[src/rtl/multi_stage_alu_p.sv]
// multi_stage_alu_p: A/G staged ALU with registered status flags and an
// iterative shift-add multiplier that reports Busy/Done to the controller.
module multi_stage_alu_p #(
    parameter int WIDTH = 10
) (
    input  logic             Clock,
    input  logic             Reset,
    input  logic [WIDTH-1:0] OP,
    input  logic             Ain,
    input  logic             Gin,
    input  logic             Gout,
    input  logic [3:0]       FN,
    output logic [WIDTH-1:0] RES,
    output logic             Busy,
    output logic             Done,
    output logic             Zf,
    output logic             Nf,
    output logic             Cf,
    output logic             Vf
);

    localparam int CW = $clog2(WIDTH + 1);

    typedef enum logic {S_IDLE, S_MUL} state_t;

    state_t             state_q, state_d;
    logic [WIDTH-1:0]   a_q, a_d;
    logic [WIDTH-1:0]   g_q, g_d;
    logic [2*WIDTH-1:0] mcand_q, mcand_d;
    logic [WIDTH-1:0]   mplier_q, mplier_d;
    logic [2*WIDTH-1:0] acc_q, acc_d;
    logic [CW-1:0]      cnt_q, cnt_d;
    logic               zf_q, zf_d, nf_q, nf_d, cf_q, cf_d, vf_q, vf_d;
    logic               done_q, done_d;

    logic [WIDTH:0]     sum, diff;
    logic [WIDTH-1:0]   alu_res;
    logic               alu_c, alu_v, alu_wg, alu_wf;
    logic [2*WIDTH-1:0] mac_sum;

    // Single-cycle function unit: result, carry/overflow and which of G/flags to write
    always_comb begin
        sum     = {1'b0, a_q} + {1'b0, OP};
        diff    = {1'b0, a_q} - {1'b0, OP};
        alu_res = '0;
        alu_c   = 1'b0;
        alu_v   = 1'b0;
        alu_wg  = 1'b0;
        alu_wf  = 1'b0;
        case (FN)
            4'd0: begin
                alu_res = sum[WIDTH-1:0];
                alu_c   = sum[WIDTH];
                alu_v   = (a_q[WIDTH-1] == OP[WIDTH-1]) && (sum[WIDTH-1] != a_q[WIDTH-1]);
                alu_wg  = 1'b1;
                alu_wf  = 1'b1;
            end
            4'd1, 4'd11: begin
                // CMP shares the subtract path but leaves G alone
                alu_res = diff[WIDTH-1:0];
                alu_c   = ~diff[WIDTH];
                alu_v   = (a_q[WIDTH-1] != OP[WIDTH-1]) && (diff[WIDTH-1] != a_q[WIDTH-1]);
                alu_wg  = (FN == 4'd1);
                alu_wf  = 1'b1;
            end
            4'd2:  begin alu_res = a_q & OP; alu_wg = 1'b1; alu_wf = 1'b1; end
            4'd3:  begin alu_res = a_q | OP; alu_wg = 1'b1; alu_wf = 1'b1; end
            4'd4:  begin alu_res = a_q ^ OP; alu_wg = 1'b1; alu_wf = 1'b1; end
            4'd5:  begin alu_res = ~OP;      alu_wg = 1'b1; alu_wf = 1'b1; end
            4'd6: begin
                alu_res = {a_q[WIDTH-2:0], 1'b0};
                alu_c   = a_q[WIDTH-1];
                alu_wg  = 1'b1;
                alu_wf  = 1'b1;
            end
            4'd7: begin
                alu_res = {1'b0, a_q[WIDTH-1:1]};
                alu_c   = a_q[0];
                alu_wg  = 1'b1;
                alu_wf  = 1'b1;
            end
            4'd8: begin
                alu_res = {a_q[WIDTH-1], a_q[WIDTH-1:1]};
                alu_c   = a_q[0];
                alu_wg  = 1'b1;
                alu_wf  = 1'b1;
            end
            4'd10: begin alu_res = OP; alu_wg = 1'b1; alu_wf = 1'b1; end
            default: begin
                // MUL is handled by the sequencer; 12-15 are silent no-ops
                alu_wg = 1'b0;
                alu_wf = 1'b0;
            end
        endcase
    end

    // Next-state logic for the A/G registers, flags and the multiply sequencer
    always_comb begin
        state_d  = state_q;
        a_d      = a_q;
        g_d      = g_q;
        mcand_d  = mcand_q;
        mplier_d = mplier_q;
        acc_d    = acc_q;
        cnt_d    = cnt_q;
        zf_d     = zf_q;
        nf_d     = nf_q;
        cf_d     = cf_q;
        vf_d     = vf_q;
        done_d   = 1'b0;
        mac_sum  = acc_q + (mplier_q[0] ? mcand_q : '0);
        case (state_q)
            S_IDLE: begin
                if (Ain) a_d = OP;
                if (Gin) begin
                    if (FN == 4'd9) begin
                        state_d  = S_MUL;
                        mcand_d  = {{WIDTH{1'b0}}, a_q};
                        mplier_d = OP;
                        acc_d    = '0;
                        cnt_d    = CW'(WIDTH);
                    end else begin
                        if (alu_wg) g_d = alu_res;
                        if (alu_wf) begin
                            zf_d = (alu_res == '0);
                            nf_d = alu_res[WIDTH-1];
                            cf_d = alu_c;
                            vf_d = alu_v;
                        end
                    end
                end
            end
            S_MUL: begin
                acc_d    = mac_sum;
                mcand_d  = mcand_q << 1;
                mplier_d = mplier_q >> 1;
                cnt_d    = cnt_q - CW'(1);
                if (cnt_q == CW'(1)) begin
                    g_d     = mac_sum[WIDTH-1:0];
                    zf_d    = (mac_sum[WIDTH-1:0] == '0);
                    nf_d    = mac_sum[WIDTH-1];
                    cf_d    = |mac_sum[2*WIDTH-1:WIDTH];
                    vf_d    = 1'b0;
                    state_d = S_IDLE;
                    done_d  = 1'b1;
                end
            end
            default: state_d = S_IDLE;
        endcase
    end

    // State registers; reset aborts any multiply in flight
    always_ff @(posedge Clock or posedge Reset) begin
        if (Reset) begin
            state_q  <= S_IDLE;
            a_q      <= '0;
            g_q      <= '0;
            mcand_q  <= '0;
            mplier_q <= '0;
            acc_q    <= '0;
            cnt_q    <= '0;
            zf_q     <= 1'b0;
            nf_q     <= 1'b0;
            cf_q     <= 1'b0;
            vf_q     <= 1'b0;
            done_q   <= 1'b0;
        end else begin
            state_q  <= state_d;
            a_q      <= a_d;
            g_q      <= g_d;
            mcand_q  <= mcand_d;
            mplier_q <= mplier_d;
            acc_q    <= acc_d;
            cnt_q    <= cnt_d;
            zf_q     <= zf_d;
            nf_q     <= nf_d;
            cf_q     <= cf_d;
            vf_q     <= vf_d;
            done_q   <= done_d;
        end
    end

    // Output drive: RES is gated by Gout, status comes straight from registers
    always_comb begin
        RES  = Gout ? g_q : '0;
        Busy = (state_q == S_MUL);
        Done = done_q;
        Zf   = zf_q;
        Nf   = nf_q;
        Cf   = cf_q;
        Vf   = vf_q;
    end

endmodule

[config.mk]
export PLATFORM = ihp-sg13g2
export DESIGN_NAME = multi_stage_alu_p
export DESIGN_NICKNAME = d
export VERILOG_FILES = /design/src/rtl/multi_stage_alu_p.sv
export SDC_FILE = /design/constraint.sdc
export NUM_CORES = 1
export LEC_CHECK = 0
export ABC_AREA = 1
export BUFFER_PORTS_ARGS = -buffer_cell sg13g2_buf_2
export CORE_UTILIZATION = 62
export DETAILED_ROUTE_END_ITERATION = 6
export GPL_TIMING_DRIVEN = 0
export PLACE_DENSITY = 0.84
export SLEW_MARGIN = 5
export SYNTH_ARGS = -nofsm -noshare
export SYNTH_HDL_FRONTEND = slang
export SYNTH_SLANG_ARGS = --single-unit
[constraint.sdc]
create_clock -name Clock -period 2.1 [get_ports Clock]
set_input_delay 0 -clock Clock [delete_from_list [all_inputs] [get_ports Clock]]
set_output_delay 0 -clock Clock [all_outputs]
set_load 0.01 [all_outputs]
==> qor.csv, run 1 <==
stage,metric,value,unit
outcome,status,finished with violations,
outcome,violations,"fanout limit, setup timing",
routing,route.metal4.wl,3180,um
cts,clkLatencyLatePin,0.34,ns
layout,diodes,0,
timing,fin_crit_sh,1.13,
yosys,synth_area_leaders,"dfrbpq_1, nand2_1, o21ai_1",
worst_setup_path,cp.arrival,2.60,ns
power_and_ir_drop,pwr-share-seq,0.433,
global_routing,grt_pass1_wl,39000,um
global_routing,grt_overflow_total,0,
routing,vias,6436,
power_and_ir_drop,p_sw_frac,0.358,
yosys,ys_warn_count,1,
yosys,synthMuxAreaShare,0.0218,
yosys,yosysSeqAreaShare,0.393,
cts,clkTransAtPathRegs,0.03,ns
placed_design,dp_hpwl,17700,um
routing,highest_layer,Metal5,
layout,final_cell_mix,"buf_1, nand2_1, inv_1, o21ai_1, dfrbpq_1",
worst_setup_path,critPathBufInv,7,
layout,layout_commonest_cell,buf_1,
timing,finalWorstPathRequiredPeriod,2.38,ns
timing,fmax,0.420,GHz
routing,wl_metal3,9600,um
layout,fin_area,12100,um^2
placed_design,placed_area,10600,um^2
yosys,synth_comb_area_leader,simple AND/OR/NAND/NOR gates,
power_and_ir_drop,p_switching,2690,uW
layout,layout-drive-gt1-share,0.134,
worst_setup_path,required,2.32,ns
placed_design,dp_slack,-0.477,ns
floorplanning,die_h,162,um
worst_setup_path,crit_top_cell,o21ai_1,
cts,htree_levels,4,
timing,fin_setup_tns,-1.91,ns
cts,cts_tree,built,
timing,hold_viol_final,0,
floorplanning,ios,35,
routing,drtAntennaViolNets,0,
floorplanning,taps,0,
yosys,yosys.area.top_type_share,0.393,
timing,fanout_violations,1,
global_routing,grt_pass1_vias,5987,
global_routing,track_usage,0.129,
layout,layout.nets,1014,
power_and_ir_drop,clkPwrFrac,0.129,
cts,cts_made_buffers,17,
yosys,syn_area,9970,um^2
power_and_ir_drop,ir_drop,0.0181,V
timing,worst_slew_pin_slew,0.447,ns
layout,syn2layout_area_growth,21.5,%
layout,utilization,0.769,
timing,setup_viol,13,
yosys,synth.distinct_cells,30,
placed_design,place.gp.congestion,0.527,
worst_setup_path,worstSetupStartpointType,register,
yosys,yosys.area.top_type,dfrbpq_1,
power_and_ir_drop,internal_power,4830,uW
timing,clock_skew,0.00821,ns
worst_setup_path,critical-path-top-delay-family,simple AND/OR/NAND/NOR gates,
routing,drtPass1Iterations,5,
floorplanning,rows,33,
routing,first_iter_violations,618,
cts,clock_sinks,80,
worst_setup_path,cp_max_fo,4,
worst_setup_path,path_class,reg2reg,
power_and_ir_drop,power_density,621,nW/um^2
worst_setup_path,slowest_stage,dfrbpq_2,
global_routing,grt_max_degree,17,
power_and_ir_drop,leakagePower,0.308,uW
yosys,synth_compound_area_frac,0.181,
cts,clockRootBuffer,buf_4,
flow_run,cap_violations,0,
yosys,synthXorXnorAreaFrac,0.0335,
floorplanning,fp.dieW,162,um
timing,rsz0062_at_grt,true,
worst_setup_path,cp_slowest_stage_delay,0.21,ns
timing,drv_slew,0,
routing,drc,0,
routing,wl,25000,um
floorplanning,dieArea,26200,um^2
cts,ctsLongestPathBuffers,2,
timing,relSlewSlack,0.822,
yosys,syn-num-nets,811,
yosys,synth-seq-cells,80,
routing,metal2_length,12100,um
power_and_ir_drop,p_comb_frac,0.437,
floorplanning,coreArea,15700,um^2
yosys,yosys.area_share.simple,0.284,
floorplanning,start_util,0.633,
routing,routed_via_density,6.48,
yosys,synth_cells,792,
placed_design,portBuffers,33,
yosys,synth.avg_cell_area,12.6,um^2
routing,wl_per_cell,25.2,um
global_routing,antenna_found_initial,0,
timing,holdWs,0.0208,ns
min_path,min_path_type,in2reg,
timing,setup_slack,-0.282,ns
worst_setup_path,endpoint_kind,register,
## power by group through the flow
| stage | Clock [uW] | Combinational, uW | Sequential [uW] |
|---|---|---|---|
| 2_1_floorplan | 0 | 1920 | 3180 |
| 4_1_cts | 970 | 3000 | 3250 |
| 3_5_place_dp | 0 | 2690 | 3270 |
| 5_1_grt | 1040 | 3620 | 3300 |
| 3_3_place_gp | 0 | 2460 | 3250 |
| 6_report | 972 | 3290 | 3260 |
## final cells by class
cell class              count  area, um^2
flip-flops and latches     80        3920
inverters                 118         651
clock buffers              17         392
repair buffers            185        1590
multi-input cells         566        5350
fillers                   676        3630
plain buffers              27         203
## through the flow
stage	instances	power, uW
after global placement	825	5700
after global routing	993	7960
final	993	7520
after CTS	977	7220
after detailed placement	867	5950
after floorplan	792	5100
## state kept, by name, summed over array words and instances (netlist names), 4 cells and up
register  count
mplier_q     10
a_q          10
cnt_q         4
acc_q        20
mcand_q      20
g_q          10
## repair_timing
item	in CTS	in global routing
hold buffers	13	0
gates resized for setup	26	34
cloned	0	0
setup endpoints to repair	13	18
pin swaps	19	23
endpoints found under the hold margin	11	0
setup buffers	81	44
## cell usage after synthesis (all sizes together)
cell	count
a22oi	10
nand2	182
xnor2	15
o21ai	101
nand3	29
nor2	70
nor3	16
mux2	12
buf	28
a221oi	10
a21oi	46
nor2b	9
nand2b	18
dfrbpq	80
xor2	8
and3	4
nand3b	2
nor4	4
and2	2
a21o	17
nand4	10
or3	1
inv	118
## per-layer routing
metal	vias to the layer above	GRT usage
Metal5	-	0
Metal4	11	0.0217
Metal3	489	0.177
Metal2	2888	0.341
Metal1	3048	-
## cell families after synthesis
| logic type | after synthesis |
|---|---|
| and+or+nand+nor | 347 |
| AOI/OAI and AO/OA | 184 |
| muxes | 12 |
| xor gates and xnor gates | 23 |
| DFF | 80 |
| buffers and inverters | 146 |
## path summary, 6_finish.rpt
kind                            end   start  cells past startpoint  slack (ns)
setup / recovery                 Zf  a_q[1]                     26       -0.28
hold / removal               a_q[8]   OP[8]                      3        0.02
setup reg to reg                 Zf  a_q[1]                     26       -0.28
hold reg to reg              g_q[1]  g_q[1]                      2        0.29
max in group asynchronous    a_q[9]   Reset                      5        1.38
min in group asynchronous  acc_q[1]   Reset                      3        0.20
## tightest hold or removal path, delay by kind of cell
kind                   cells  cell delay, ns
buffers and inverters      2            0.22
AO/OA/AOI/OAI              1            0.10
Note: power is estimated with default switching activity, not from simulation.
==> inputs of run 2 (changes only) <==
Settings changed: RECOVER_POWER set to 50, REMOVE_ABC_BUFFERS set to 1.
==> run 2 against run 1 <==
The flow still finishes with violations (fanout limit, setup timing). Wire length grew 1.1%. Utilization is 0.59 points higher. Combinational power increased by 2%. Via count rose by 0.76%. Largest cell class unchanged.
==> qor.csv, run 2 (synthesis gave the netlist of run 1 again) <==
stage,metric,value,unit
placed_design,portBuffers,34,
placed_design,dp_slack,-0.885,ns
global_routing,grt_pass1_wl,40200,um
floorplanning,ios,35,
outcome,violations,"fanout limit, setup timing",
cts,ctsLongestPathBuffers,2,
floorplanning,taps,0,
global_routing,antenna_found_initial,0,
timing,fin_crit_sh,1.17,
layout,fillerInstances,661,
placed_design,placed_cells,853,
placed_design,dp_hpwl,17200,um
timing,clock_skew,0.0100,ns
global_routing,track_usage,0.133,
floorplanning,dieArea,26200,um^2
cts,clockRootBuffer,buf_4,
layout,final_cell_mix,"buf_1, nand2_1, inv_1, o21ai_1, dfrbpq_1",
cts,cts_tree,built,
routing,drtPass1Iterations,5,
routing,routed_via_density,6.52,
global_routing,grt_pass1_vias,6090,
layout,fin_cells,994,
worst_setup_path,cp.arrival,2.68,ns
routing,wl_per_cell,25.4,um
layout,multi_input_area,5390,um^2
routing,drtAntennaViolNets,0,
worst_setup_path,slowest_stage,o21ai_1,
global_routing,grt_overflow_total,0,
power_and_ir_drop,power_density,625,nW/um^2
power_and_ir_drop,ir_drop,0.0116,V
cts,clock_sinks,80,
cts,clkTransAtPathRegs,0.04,ns
timing,setup_slack,-0.354,ns
flow_run,cap_violations,0,
floorplanning,rows,33,
layout,layout-drive-gt1-share,0.135,
global_routing,grt_max_degree,17,
worst_setup_path,cp_slowest_stage_delay,0.21,ns
routing,wl,25300,um
min_path,min_path_type,in2reg,
timing,fmax,0.407,GHz
floorplanning,fp.dieW,162,um
timing,drv_slew,0,
placed_design,place.gp.congestion,0.507,
timing,rsz0062_at_grt,true,
timing,relSlewSlack,0.831,
routing,metal2_length,12200,um
layout,layout.nets,1015,
layout,top_regs,"acc_q (20), mcand_q (20)",
cts,cts_made_buffers,17,
worst_setup_path,cp_max_fo,7,
timing,fanout_violations,1,
routing,first_iter_violations,687,
worst_setup_path,required,2.32,ns
routing,drc,0,
routing,wl_metal3,9340,um
timing,hold_viol_final,0,
floorplanning,start_util,0.633,
timing,setup_viol,11,
routing,route.metal4.wl,3650,um
worst_setup_path,path_class,reg2reg,
layout,ff_latch_area,3930,um^2
worst_setup_path,endpoint_kind,register,
cts,htree_levels,4,
layout,diodes,0,
routing,vias,6485,
worst_setup_path,crit_top_cell,nand2_2,
worst_setup_path,worstSetupStartpointType,register,
timing,finalWorstPathRequiredPeriod,2.45,ns
timing,worst_slew_pin_slew,0.423,ns
outcome,status,finished with violations,
layout,syn2layout_area_growth,22.4,%
floorplanning,die_h,162,um
power_and_ir_drop,leakagePower,0.306,uW
floorplanning,coreArea,15700,um^2
worst_setup_path,reg2reg_slack,-0.35,ns
layout,layout_commonest_cell,buf_1,
cts,clkLatencyLatePin,0.34,ns
-- run 2: layout make-up --
cell class / instances / share of cell area
Clock buffer: 17 / 0.0321
Sequential cell: 80 / 0.322
Inverter: 118 / 0.0539
Timing Repair Buffer: 213 / 0.151
Multi-Input combinational cell: 566 / 0.441
-- run 2: path summary, 6_finish.rpt --
path,cells after the start,startpoint,endpoint
max in group asynchronous,5,Reset,g_q[3]
min,4,Ain,a_q[4]
min reg2reg,2,g_q[8],g_q[8]
max,28,mplier_q[0],Cf
min in group asynchronous,3,Reset,mcand_q[10]
max reg2reg,28,mplier_q[0],Cf
-- run 2: what timing repair did --
item,4_1_cts,5_1_grt
gates resized for setup,48,37
pin swaps,23,30
hold buffers,12,0
endpoints found under the hold margin,13,0
setup buffers,125,26
setup endpoints to repair,47,38
-- run 2: through the flow --
stage | TNS (ns) | power (uW) | hold WS, ns | instance area, um^2 | utilization
after floorplan | -26.27 | 5020 | 0.0634 | 9750 | -
after global placement | -123.33 | 5610 | 0.231 | 10100 | 0.639
after detailed placement | -16.68 | 5880 | 0.217 | 10500 | 0.664
after CTS | -0.143 | 7340 | 0.0452 | 12100 | 0.769
after global routing | -3.13 | 8070 | 0.0377 | 12200 | 0.775
final | -1.31 | 7630 | 0.0593 | 12200 | 0.775
-- run 2: critical path: cells and delay by family, from the launching register on --
kind	cells	cell delay, ns
flops	1	0.19
simple gates	22	1.49
compound gates	1	0.21
buf+inv	4	0.34
xor+xnor	1	0.10
-- run 2: power by group --
group | internal, uW | switching [uW]
logic | 1330 | 2020
registers | 2980 | 322
clock network | 574 | 411
-- run 2: per-layer routing --
layer,global-route usage,vias up,share of wire
Metal4,0.0339,14,0.14
Metal1,-,3049,-
Metal3,0.168,527,0.37
Metal5,0,-,0.0023
Metal2,0.358,2895,0.48
